--- src/rtl/instr_encoder_loader.sv ---
// rtl/instr_encoder_loader.sv - encodes instruction descriptors into RV32I words and writes them to instruction memory
//
// Optional feature macro: ENCODER_IMM_CHECK_EN (immediate range checking per class)
//
// Ports:
//   clk, reset           clock (rising edge), asynchronous active-high reset
//   start                one-cycle pulse, arms the loader from IDLE or DONE
//   in_valid/in_ready    descriptor handshake
//   in_class ... in_last descriptor fields (class, funct3, funct7 bit 5, rd/rs1/rs2, imm, last)
//   mem_we/addr/wdata    instruction memory write port, one word per accepted descriptor
//   busy, done, err      status: RUN/FLUSH, DONE, sticky invalid-descriptor flag
//   count                words written since start
module instr_encoder_loader #(
    parameter int ADDR_W    = 8,
    parameter int BASE_ADDR = 0
) (
    input  logic              clk,
    input  logic              reset,
    input  logic              start,
    input  logic              in_valid,
    output logic              in_ready,
    input  logic [3:0]        in_class,
    input  logic [2:0]        in_funct3,
    input  logic              in_funct7b5,
    input  logic [4:0]        in_rd,
    input  logic [4:0]        in_rs1,
    input  logic [4:0]        in_rs2,
    input  logic [31:0]       in_imm,
    input  logic              in_last,
    output logic              mem_we,
    output logic [ADDR_W-1:0] mem_addr,
    output logic [31:0]       mem_wdata,
    output logic              busy,
    output logic              done,
    output logic              err,
    output logic [ADDR_W:0]   count
);

    localparam logic [ADDR_W-1:0] BASE = ADDR_W'(BASE_ADDR);
    localparam logic [ADDR_W-1:0] TOP  = {ADDR_W{1'b1}};

    typedef enum logic [1:0] {S_IDLE, S_RUN, S_FLUSH, S_DONE} state_t;

    state_t              state_q, state_d;
    logic [ADDR_W-1:0]   addr_q, addr_d;
    logic [ADDR_W:0]     count_q, count_d;
    logic                err_q, err_d;
    logic                we_q, we_d;
    logic [ADDR_W-1:0]   waddr_q, waddr_d;
    logic [31:0]         wdata_q, wdata_d;

    logic [31:0]         enc_word;
    logic                class_ok;
    logic                imm_ok;
    logic                desc_ok;

    // Combinational encoder: descriptor fields -> RV32I instruction word.
    always_comb begin
        enc_word = 32'h0;
        class_ok = 1'b1;
        case (in_class)
            4'd0: enc_word = {in_imm[11:0], in_rs1, 3'b010, in_rd, 7'b0000011};
            4'd1: enc_word = {in_imm[11:5], in_rs2, in_rs1, 3'b010, in_imm[4:0], 7'b0100011};
            4'd2: enc_word = {1'b0, in_funct7b5, 5'b0, in_rs2, in_rs1, in_funct3, in_rd, 7'b0110011};
            4'd3: enc_word = {in_imm[12], in_imm[10:5], in_rs2, in_rs1, in_funct3,
                              in_imm[4:1], in_imm[11], 7'b1100011};
            4'd4: begin
                // Shift-immediates carry funct7 in the upper bits and a 5-bit shamt.
                if (in_funct3 == 3'b001 || in_funct3 == 3'b101)
                    enc_word = {1'b0, in_funct7b5, 5'b0, in_imm[4:0], in_rs1, in_funct3, in_rd, 7'b0010011};
                else
                    enc_word = {in_imm[11:0], in_rs1, in_funct3, in_rd, 7'b0010011};
            end
            4'd5: enc_word = {in_imm[20], in_imm[10:1], in_imm[11], in_imm[19:12], in_rd, 7'b1101111};
            4'd6: enc_word = {in_imm[31:12], in_rd, 7'b0110111};
            4'd7: enc_word = {in_imm[31:12], in_rd, 7'b0010111};
            4'd8: enc_word = {in_imm[11:0], in_rs1, 3'b000, in_rd, 7'b1100111};
            default: class_ok = 1'b0;
        endcase
    end

`ifdef ENCODER_IMM_CHECK_EN
    // An immediate fits in N bits when all bits from N-1 upward are identical.
    logic fit12, fit13, fit21;
    assign fit12 = (&in_imm[31:11]) | ~(|in_imm[31:11]);
    assign fit13 = (&in_imm[31:12]) | ~(|in_imm[31:12]);
    assign fit21 = (&in_imm[31:20]) | ~(|in_imm[31:20]);

    always_comb begin
        imm_ok = 1'b1;
        case (in_class)
            4'd0, 4'd1, 4'd4, 4'd8: imm_ok = fit12;
            4'd3:                   imm_ok = fit13 & ~in_imm[0];
            4'd5:                   imm_ok = fit21 & ~in_imm[0];
            4'd6, 4'd7:             imm_ok = ~(|in_imm[11:0]);
            default:                imm_ok = 1'b1;
        endcase
    end
`else
    assign imm_ok = 1'b1;
`endif

    assign desc_ok = class_ok & imm_ok;

    always_ff @(posedge clk or posedge reset) begin
        if (reset) begin
            state_q <= S_IDLE;
            addr_q  <= BASE;
            count_q <= '0;
            err_q   <= 1'b0;
            we_q    <= 1'b0;
            waddr_q <= '0;
            wdata_q <= 32'h0;
        end else begin
            state_q <= state_d;
            addr_q  <= addr_d;
            count_q <= count_d;
            err_q   <= err_d;
            we_q    <= we_d;
            waddr_q <= waddr_d;
            wdata_q <= wdata_d;
        end
    end

    always_comb begin
        state_d = state_q;
        addr_d  = addr_q;
        count_d = count_q;
        err_d   = err_q;
        we_d    = 1'b0;
        waddr_d = waddr_q;
        wdata_d = wdata_q;
        case (state_q)
            S_IDLE, S_DONE: begin
                if (start) begin
                    state_d = S_RUN;
                    addr_d  = BASE;
                    count_d = '0;
                    err_d   = 1'b0;
                end
            end
            S_RUN: begin
                if (in_valid) begin
                    if (desc_ok) begin
                        we_d    = 1'b1;
                        waddr_d = addr_q;
                        wdata_d = enc_word;
                        addr_d  = addr_q + 1'b1;
                        count_d = count_q + 1'b1;
                    end else begin
                        err_d   = 1'b1;
                    end
                    // Writing the top address ends the program; there is no wrap.
                    if (in_last || (desc_ok && addr_q == TOP))
                        state_d = S_FLUSH;
                end
            end
            S_FLUSH: state_d = S_DONE;
            default: state_d = S_IDLE;
        endcase
    end

    assign in_ready  = (state_q == S_RUN);
    assign busy      = (state_q == S_RUN) || (state_q == S_FLUSH);
    assign done      = (state_q == S_DONE);
    assign err       = err_q;
    assign count     = count_q;
    assign mem_we    = we_q;
    assign mem_addr  = waddr_q;
    assign mem_wdata = wdata_q;

endmodule

--- config.mk ---
export PLATFORM = ihp-sg13g2
export DESIGN_NAME = instr_encoder_loader
export DESIGN_NICKNAME = d
export VERILOG_FILES = /design/src/rtl/instr_encoder_loader.sv
export SDC_FILE = /design/constraint.sdc
export NUM_CORES = 1
export LEC_CHECK = 0
export BUFFER_PORTS_ARGS = -buffer_cell sg13g2_buf_2
export CAP_MARGIN = 20
export CORE_ASPECT_RATIO = 2
export CORE_MARGIN = 18
export CORE_UTILIZATION = 51
export DETAILED_ROUTE_END_ITERATION = 7
export GPL_ROUTABILITY_DRIVEN = 1
export PLACE_DENSITY = 0.81
export SETUP_SLACK_MARGIN = 0.05
export SYNTH_ARGS = -nofsm -noshare
export SYNTH_HDL_FRONTEND = slang
export SYNTH_SLANG_ARGS = --single-unit
--- constraint.sdc ---
create_clock -name clk -period 1.5 [get_ports clk]
set_input_delay 0 -clock clk [delete_from_list [all_inputs] [get_ports clk]]
set_output_delay 0 -clock clk [all_outputs]
set_load 0.01 [all_outputs]
==> metrics.txt, run 1 <==
status finished with violations; failing checks fanout limit; startpoint types input port; mapped cell area around 0.0056 mm²; Core Rows 38; largest net degree at the start of global routing 17; Max Slew Vio Count 0; top cells by area, synth dfrbpq_1 (53%), a21oi_1 (7.6%), o21ai_1 (7.0%); Seq/Total Area, Yosys 52.6%; setup TNS 0 ns; Final Hold Vio Count 0; Tap Cells 0; antenna violations before repair 0; DRC viols 0; most common cell after layout, fill and taps aside buf_2; Slew HR 87.7%; synth unique cells 29; minimum clock period roughly 1.4 ns; HPWL after DPL roughly 11 mm; crit share post-route between 90% and 100%; DRT Pass-1 Iters 5; Initial Utilization around 53%; worst vdd ir 0.00662 V; final antenna-violating net count 0; CTS Buffer Depth 2; Total Routing Usage GR 10.9%; CP Class input port to flip-flop; top_reg_cell synth dfrbpq_1; Synth-to-Final Area Change 45.5%; CP max FO 6; Final #Nets 590; # diodes 0; Vias ~3.4k; Avg WL per Cell 29.1 µm; initial DRC count approximately 300; Crit. End Element flip-flop; Post-Syn Instances ~340; Max Clock Freq 738 MHz; total power 6.49 mW; Final GP Congestion 0.548; hold crit path type input port to flip-flop; final wirelength between 15 and 20 mm; grt total ovfl 0; share of layout cells above drive strength 1 a little over a quarter; critical-path cell list dlygate4sd3_1 > buf_2 > nand2b_1 > o21ai_1 > nand2b_2 > a221oi_1 > dlygate4sd3_1 > a21oi_1; pwr/cell area 799 mW/mm²; first-pass GRT wire length 23.4 mm; port bufs roughly 110; Die Span Y 184 µm; CTS tree built; Chip Width 110 µm; vias in the first global route 3,150; Synth Area per Inst 16.3 µm²; worst path bufs/invs 3; Synth top area share between 50% and 60%; Leak around 230 nW; commonest cells after routing, fill and taps aside buf_2 (116), dfrbpq_1 (60), a21oi_1 (47); hold-fix buffers at CTS 39; Worst path slowest cell dlygate4sd3_1; CP Data Arrival Time 1.52 ns; core box area 0.0105 mm²; Die Footprint 0.0203 mm²; Critical Path RT 1.66 ns; RSZ-0062 raised after global routing no; cell family with most CP delay buffers and inverters; crit-path most repeated cell dlygate4sd3_1; Clock Sinks 60; Worst Skew 0.00268 ns; TritonCTS Buffers 17; flops & latches, synth 60; root cell of the clock tree buf_8; setup violators final 0; post-CTS setup buffers 0; H-tree depth 4; CTS-repair resized insts 0; io pins 114; maxcap violations 0; Clk pin slew, worst setup/hold paths 0.03 ns; max-fanout violation count 1; Slowest Stage Delay on Critical Path about 0.42 ns; vias per inst approximately 6.5; Least-Margin Pin Slew 0.309 ns; Yosys warning total 1; Worst-Skew Late Latency just under 0.3 ns; largest area contributor in the netlist dfrbpq_1; syn_nets 403
==> registers in the layout, summed over array words and instances (netlist names) <==
name,cells
addr_q,8
count,9
err,1
mem_addr,8
mem_wdata,31
mem_we,1
state_q,2
==> synthesized netlist by cell type, types with 9 or more instances <==
library cell,number
dfrbpq_1,60
a21oi_1,47
nor2_1,45
o21ai_1,43
a22oi_1,26
nand2_1,17
nand3_1,12
buf_1,11
mux2_1,11
inv_1,10
and2_1,9
==> cell families (layout without fill, tap and decap cells) <==
| family | count (synthesis) | in the layout | synth area share (%) |
|---|---|---|---|
| AND/OR/NAND/NOR | 118 | 118 | 18.0 |
| multiplexers | 11 | 11 | 3.57 |
| buffers and inverters | 33 | 222 | 4.90 |
| AO/OA/AOI/OAI | 121 | 121 | 20.9 |
| flip-flops | 60 | 60 | 52.6 |
==> path summary, 6_finish.rpt <==
path | depth (start not counted) | endpoint | from | slack [ns]
max | 8 | mem_wdata[30] | in_funct3[0] | 0.14
min | 5 | mem_wdata[23] | in_imm[23] | 0.02
max reg2reg | 7 | mem_wdata[17] | state_q[0] | 0.25
min reg2reg | 2 | mem_wdata[6] | mem_wdata[6] | 0.29
max in group asynchronous | 4 | count[0] | reset | 0.99
min in group asynchronous | 3 | mem_wdata[1] | reset | 0.08
==> metal layers <==
metal	global-route usage (%)	vias up	wire, µm
Metal2	34.0	1593	9030
Metal4	1.00	0	1380
Metal3	11.9	205	5080
Metal1	-	1644	-
Metal5	0	-	0
==> tightest hold or removal path, delay by kind of cell <==
family | cells | cell delay, ns
AO/OA/AOI/OAI | 3 | 0.19
buffers and inverters | 1 | 0.06
AND/OR/NAND/NOR | 1 | 0.04
==> through the flow <==
| step | cells | setup slack, ns | hold WS (ns) | util (%) | instance area, µm² |
|---|---|---|---|---|---|
| after global placement | 471 | 0.370 | 0.207 | 63.6 | 6710 |
| after CTS | 531 | 0.233 | 0.00287 | 76.9 | 8120 |
| after floorplan | 343 | 0.240 | 0.129 | - | 5590 |
| final | 532 | 0.145 | 0.0226 | 77.1 | 8130 |
| after detailed placement | 471 | 0.312 | 0.219 | 63.6 | 6710 |
| after global routing | 532 | 0.141 | 0.0286 | 77.1 | 8130 |
==> where the power goes <==
| part | internal (mW) | switching (mW) |
|---|---|---|
| registers | 2.81 | 0.232 |
| logic | 0.601 | 0.677 |
| clock network | 1.60 | 0.578 |
| total | 5.01 | 1.49 |
==> cell type report <==
type	instances	area [µm²]
Sequential cell	60	2940
Fill cell	426	2420
Multi-Input combinational cell	250	2380
Timing Repair Buffer	191	1990
Clock buffer	17	749
Inverter	10	54.4
Clock inverter	4	21.8
(Power assumes the default switching activity.)
==> run 2, diff against run 1 <==
--- a/config.mk
+++ b/config.mk
@@ -10,3 +10,3 @@
 export CORE_ASPECT_RATIO = 2
-export CORE_MARGIN = 18
+export CORE_MARGIN = 17
 export CORE_UTILIZATION = 51
--- a/constraint.sdc
+++ b/constraint.sdc
@@ -3,2 +3,2 @@
 set_output_delay 0 -clock clk [all_outputs]
-set_load 0.01 [all_outputs]
+set_load 0.005 [all_outputs]
==> metrics.txt, run 2 (synthesis results as in run 1) <==
vias per inst 6.35 (-1.8%); setup violators final 0 (unchanged); final antenna-violating net count 0 (unchanged); TritonCTS Buffers 17 (unchanged); CP Class input port to flip-flop; worst setup path startpoint in_class[2]; grt total ovfl 0 (unchanged); vias in the first global route 3,099 (-1.6%); Final #Nets 591 (+0.17%); startpoint types input port; critical-path cell list dlygate4sd3_1 > buf_2 > inv_1 > nor2_1 > and2_1 > a22oi_1 > dlygate4sd3_1 > a21oi_1; routed wl Metal3 5.09 mm (+0.32%); Critical Path RT 1.65 ns (about the same); Initial Utilization 53.0% (unchanged); minimum clock period 1.39 ns (+0.0380 ns); status finished with violations; combinational share of power 18.5% (-1.2 points); worst reg2reg path startpoint state_q[0]; hold crit path type input port to flip-flop; Chip Width 108 µm (-1.8%); max-fanout violation count 1 (unchanged); CTS tree built; worst vdd ir 0.0108 V (+64%); Vias 3,387 (-1.6%); pwr/cell area 785 mW/mm² (-1.7%); DRC viols 0 (unchanged); CP Data Arrival Time 1.54 ns (+0.02 ns); first-pass GRT wire length 22.4 mm (-4.2%); Clock Sinks 60 (unchanged); RSZ-0062 raised after global routing no; max layer used Metal4; final wirelength 14.7 mm (-4.9%); DRT Pass-1 Iters 4 (-1); Max Clock Freq 718 MHz (-2.7%); Fillers 415 (-2.6%); maxcap violations 0 (unchanged); Seq pwr share 47.5% (+0.7 points); Final GP Congestion 0.559 (+2.0%); number of flip-flops in the largest register 31 (unchanged); antenna violations before repair 0 (unchanged); port bufs 113 (unchanged); Least-Margin Pin Slew 0.290 ns (-0.0196 ns); Die Span Y 182 µm (-1.1%); Synth-to-Final Area Change 45.3%; share of layout cells above drive strength 1 25.7% (-0.61 points); core box area 0.0105 mm² (unchanged); Worst path slowest cell dlygate4sd3_1; CTS Buffer Depth 2 (unchanged); largest net degree at the start of global routing 17 (unchanged); crit-path most repeated cell dlygate4sd3_1; H-tree depth 4 (unchanged); Die Footprint 0.0197 mm² (-2.9%); Avg WL per Cell 27.6 µm (-5.1%); Core Rows 38 (unchanged); Total Routing Usage GR 10.6% (-0.32 points); Worst Skew 0.00744 ns (+0.00476 ns); Switching Share 21.5% (-1.4 points); root cell of the clock tree buf_8; Metal4 Routed Length 1.29 mm (-7.0%); failing checks fanout limit; Slew HR 88.4% (+0.78 points); internal power 5.00 mW (about the same); Worst-Skew Late Latency 0.29 ns (about the same); Leak 232 nW (+1.0%); Crit. End Element flip-flop; Hold Path Origin in_rs2[0]; setup TNS 0 ns (unchanged); Slowest Stage Delay on Critical Path 0.41 ns (about the same); HPWL after DPL 10.8 mm (-3.6%); Max Slew Vio Count 0 (unchanged); Psw 1.37 mW (-7.7%); CP max FO 8 (+2); Final Hold Vio Count 0 (unchanged); total power 6.37 mW (-1.8%); crit share post-route 92.9% (+2.5 points); # diodes 0 (unchanged); Clk pin slew, worst setup/hold paths 0.03 ns (about the same); CTS-repair resized insts 0 (unchanged); initial DRC count 277 (-7.0%); io pins 114 (unchanged); commonest cells after routing, fill and taps aside buf_2 (115), dfrbpq_1 (60), a21oi_1 (47); most common cell after layout, fill and taps aside buf_2; Clock Power Share 34.1% (+0.6 points); Tap Cells 0 (unchanged); hold_ws 0.0344 ns (+0.0118 ns); Metal2 WL 8.35 mm (-7.6%)
## run 2: critical path: cells and delay by family
family                 cells  cell delay, ns
buffers and inverters      4            0.99
and+or+nand+nor            2            0.36
AOI/OAI and AO/OA          2            0.20
## run 2: final cells by class
class | instances | area [µm²] | area share, %
timing repair buffer | 192 | 1980 | 24.4
clock buffer | 17 | 749 | 9.22
sequential | 60 | 2940 | 36.2
inverter | 10 | 54.4 | 0.670
multi-input combinational | 250 | 2380 | 29.3
clock inverter | 4 | 21.8 | 0.268
## run 2: worst paths after layout
path	to	slack [ns]	cells after the start
max in group asynchronous	state_q[1]	0.58	5
hold reg to reg	mem_addr[0]	0.31	2
min in group asynchronous	mem_wdata[1]	0.37	3
setup / recovery	mem_wdata[25]	0.11	8
setup reg to reg	mem_wdata[18]	0.24	7
hold / removal	mem_wdata[20]	0.03	5
## run 2: metrics by stage
step                      worst slack, ns  area [µm²]  utilization, %  std cells
final                               0.107        8120            77.0        533
after CTS                           0.150        8120            77.0        533
after global routing               0.0576        8120            77.0        533
after global placement              0.354        6700            63.5        472
after detailed placement            0.285        6700            63.5        472
after floorplan                     0.240        5590               -        343
## run 2: power groups by stage
stage / Combinational [mW] / Sequential [mW] / Clock, mW
detailed placement: 1.09 / 3.04 / 0
CTS: 1.17 / 3.03 / 2.20
global placement: 1.06 / 3.03 / 0
global route: 1.30 / 3.07 / 2.26
floorplan: 0.505 / 3.00 / 0
finish: 1.18 / 3.03 / 2.17
## run 2: metal layers
metal / up-vias / global-route usage (%)
Metal1: 1640 / -
Metal5: - / 0
Metal3: 207 / 12.1
Metal4: 0 / 1.45
Metal2: 1540 / 31.9
## run 2: repair_timing
item / in CTS / in global routing
setup buffers: 0 / 0
endpoints found under the hold margin: 28 / 0
hold buffers: 40 / 0
==> run 3, diff against run 2 <==
- CORE_UTILIZATION: 51 -> 45
- GPL_ROUTABILITY_DRIVEN: 1 -> unset
- PLACE_DENSITY: 0.81 -> 0.73
==> metrics.txt, run 3 (synthesis results as in run 1) <==
flop2flop setup slack 0.29 ns (+0.05 ns); first-pass GRT wire length 22.4 mm (+0.13%); port bufs 113 (unchanged); final wirelength 14.7 mm (about the same); DRT Pass-1 Iters 4 (unchanged); root cell of the clock tree buf_8; hold path depth 4 (-1); Slew HR 86.2% (-2.3 points); minimum clock period 1.32 ns (-0.0774 ns); # diodes 0 (unchanged); share of layout cells above drive strength 1 26.9% (+1.2 points); hold endpoint err; post-CTS setup buffers 0 (unchanged); status finished with violations; CTS Buffer Depth 2 (unchanged); worst vdd ir 0.0106 V (-2.0%); Avg WL per Cell 27.7 µm (+0.32%); most common cell after layout, fill and taps aside buf_2; r2r endpoint mem_wdata[15]; CP Data Arrival Time 1.48 ns (-0.06 ns); worst reg2reg path startpoint state_q[0]; Worst Skew 0.00309 ns (-0.00436 ns); commonest cells after routing, fill and taps aside buf_2 (118), dfrbpq_1 (60), a21oi_1 (47); Initial Utilization 46.1% (-6.9 points); H-tree depth 4 (unchanged); Least-Margin Pin Slew 0.346 ns (+0.0568 ns); crit share post-route 87.7% (-5.2 points); Max Clock Freq 760 MHz (+5.9%); Hold Path Origin in_valid; TritonCTS Buffers 17 (unchanged); CP max FO 6 (-2); Tap Cells 0 (unchanged); Total Routing Usage GR 9.69% (-0.90 points); failing checks fanout limit; Crit. End Element flip-flop; Clock Power Share 34.0% (about the same); FF/Latch Area 0.00294 mm² (unchanged); maxcap violations 0 (unchanged); Seq pwr share 47.4% (about the same); Leak 325 nW (+40%); initial DRC count 237 (-14%); Final #Nets 589 (-0.34%); hold crit path type input port to flip-flop; Die Span Y 192 µm (+5.3%); vias per inst 6.12 (-3.7%); setup violators final 0 (unchanged); Max Slew Vio Count 0 (unchanged); Die Footprint 0.0216 mm² (+9.9%); setup TNS 0 ns (unchanged); vias in the first global route 3,205 (+3.4%); largest net degree at the start of global routing 17 (unchanged); CTS tree built; CP Class input port to flip-flop; Core Rows 41 (+7.9%); Final Hold Vio Count 0 (unchanged); Switching Share 21.4% (-0.089 points); final antenna-violating net count 0 (unchanged); Synth-to-Final Area Change 45.9%; max-fanout violation count 1 (unchanged); internal power 5.01 mW (+0.22%); pwr/cell area 783 mW/mm² (-0.27%); Clock Sinks 60 (unchanged); Placed Instance Area 0.00673 mm² (+0.46%); Fillers 563 (+36%); combinational share of power 18.5% (about the same); Critical Path RT 1.67 ns (+0.02 ns); number of flip-flops in the largest register 31 (unchanged); area of the multi-input gates 0.00238 mm² (unchanged); DRC viols 0 (unchanged); startpoint types input port; Clk pin slew, worst setup/hold paths 0.03 ns (about the same); HPWL after DPL 11.1 mm (+2.8%); core box area 0.0121 mm² (+15%); antenna violations before repair 0 (unchanged); io pins 114 (unchanged); Final GP Congestion 0.587 (+4.9%); RSZ-0062 raised after global routing no; Worst-Skew Late Latency 0.29 ns (about the same); grt total ovfl 0 (unchanged); Chip Width 113 µm (+4.4%); final instance area 0.00815 mm² (+0.38%); Vias 3,249 (-4.1%); worst r2r path cells 7 (unchanged); Psw 1.37 mW (-0.30%)
==> run 3: changes by cell type in the layout (fill, tap and decap cells not counted) <==
cell	before	now
buf_8	2	4
buf_1	36	28
buf_4	0	1
buf_2	115	118
==> run 3: area by class of cell <==
type / instances / share of cell area, %
repair buffers: 190 / 24.7
clock buffers: 17 / 9.19
flip-flops and latches: 60 / 36.0
inverters: 10 / 0.668
clock inverters: 4 / 0.267
multi-input cells: 250 / 29.1
==> run 3: worst max-delay path by stage <==
stage	cells after the start	from	end
floorplan	1	reset	addr_q[0]
global placement	5	addr_q[1]	state_q[1]
detailed placement	6	state_q[0]	count[7]
CTS	8	in_funct3[0]	mem_wdata[30]
global route	8	in_funct3[0]	mem_wdata[30]
finish	8	in_funct3[0]	mem_wdata[30]
==> run 3: through the flow <==
stage / hold slack (ns) / instances / total power [mW] / util [%] / setup WS, ns
2_1_floorplan: 0.129 / 343 / 3.50 / - / 0.240
3_3_place_gp: 0.212 / 470 / 4.09 / 55.5 / 0.342
3_5_place_dp: 0.217 / 470 / 4.14 / 55.5 / 0.326
4_1_cts: 0.0119 / 531 / 6.41 / 67.2 / 0.278
5_1_grt: 0.0210 / 531 / 6.65 / 67.2 / 0.135
6_report: 0.0313 / 531 / 6.38 / 67.2 / 0.184
==> run 3: power groups by stage <==
| stage | sequential (mW) | clock (mW) | combinational [mW] |
|---|---|---|---|
| 6_report | 3.03 | 2.17 | 1.18 |
| 5_1_grt | 3.07 | 2.28 | 1.31 |
| 4_1_cts | 3.02 | 2.20 | 1.18 |
| 3_5_place_dp | 3.04 | 0 | 1.10 |
| 3_3_place_gp | 3.02 | 0 | 1.07 |
| 2_1_floorplan | 3.00 | 0 | 0.505 |
==> run 3: worst max-delay path: stages <==
cell,delay [ns]
dlygate4sd3_1,0.36
buf_2,0.09
nand2b_1,0.10
o21ai_1,0.12
nand2b_2,0.14
a221oi_1,0.19
dlygate4sd3_1,0.41
a21oi_1,0.06
==> run 3: metal layers <==
metal / wire (µm) / track usage (%) / up-vias / share of wire (%)
Metal5: 0 / 0 / - / 0
Metal4: 1010 / 1.19 / 0 / 6.8
Metal3: 5000 / 11.7 / 135 / 34
Metal2: 8710 / 27.7 / 1478 / 59
Metal1: - / - / 1636 / -
==> run 3: what timing repair did <==
action | CTS | global route
gates resized for setup | 0 | 0
hold buffers | 40 | 0
hold endpoints to repair | 26 | 0
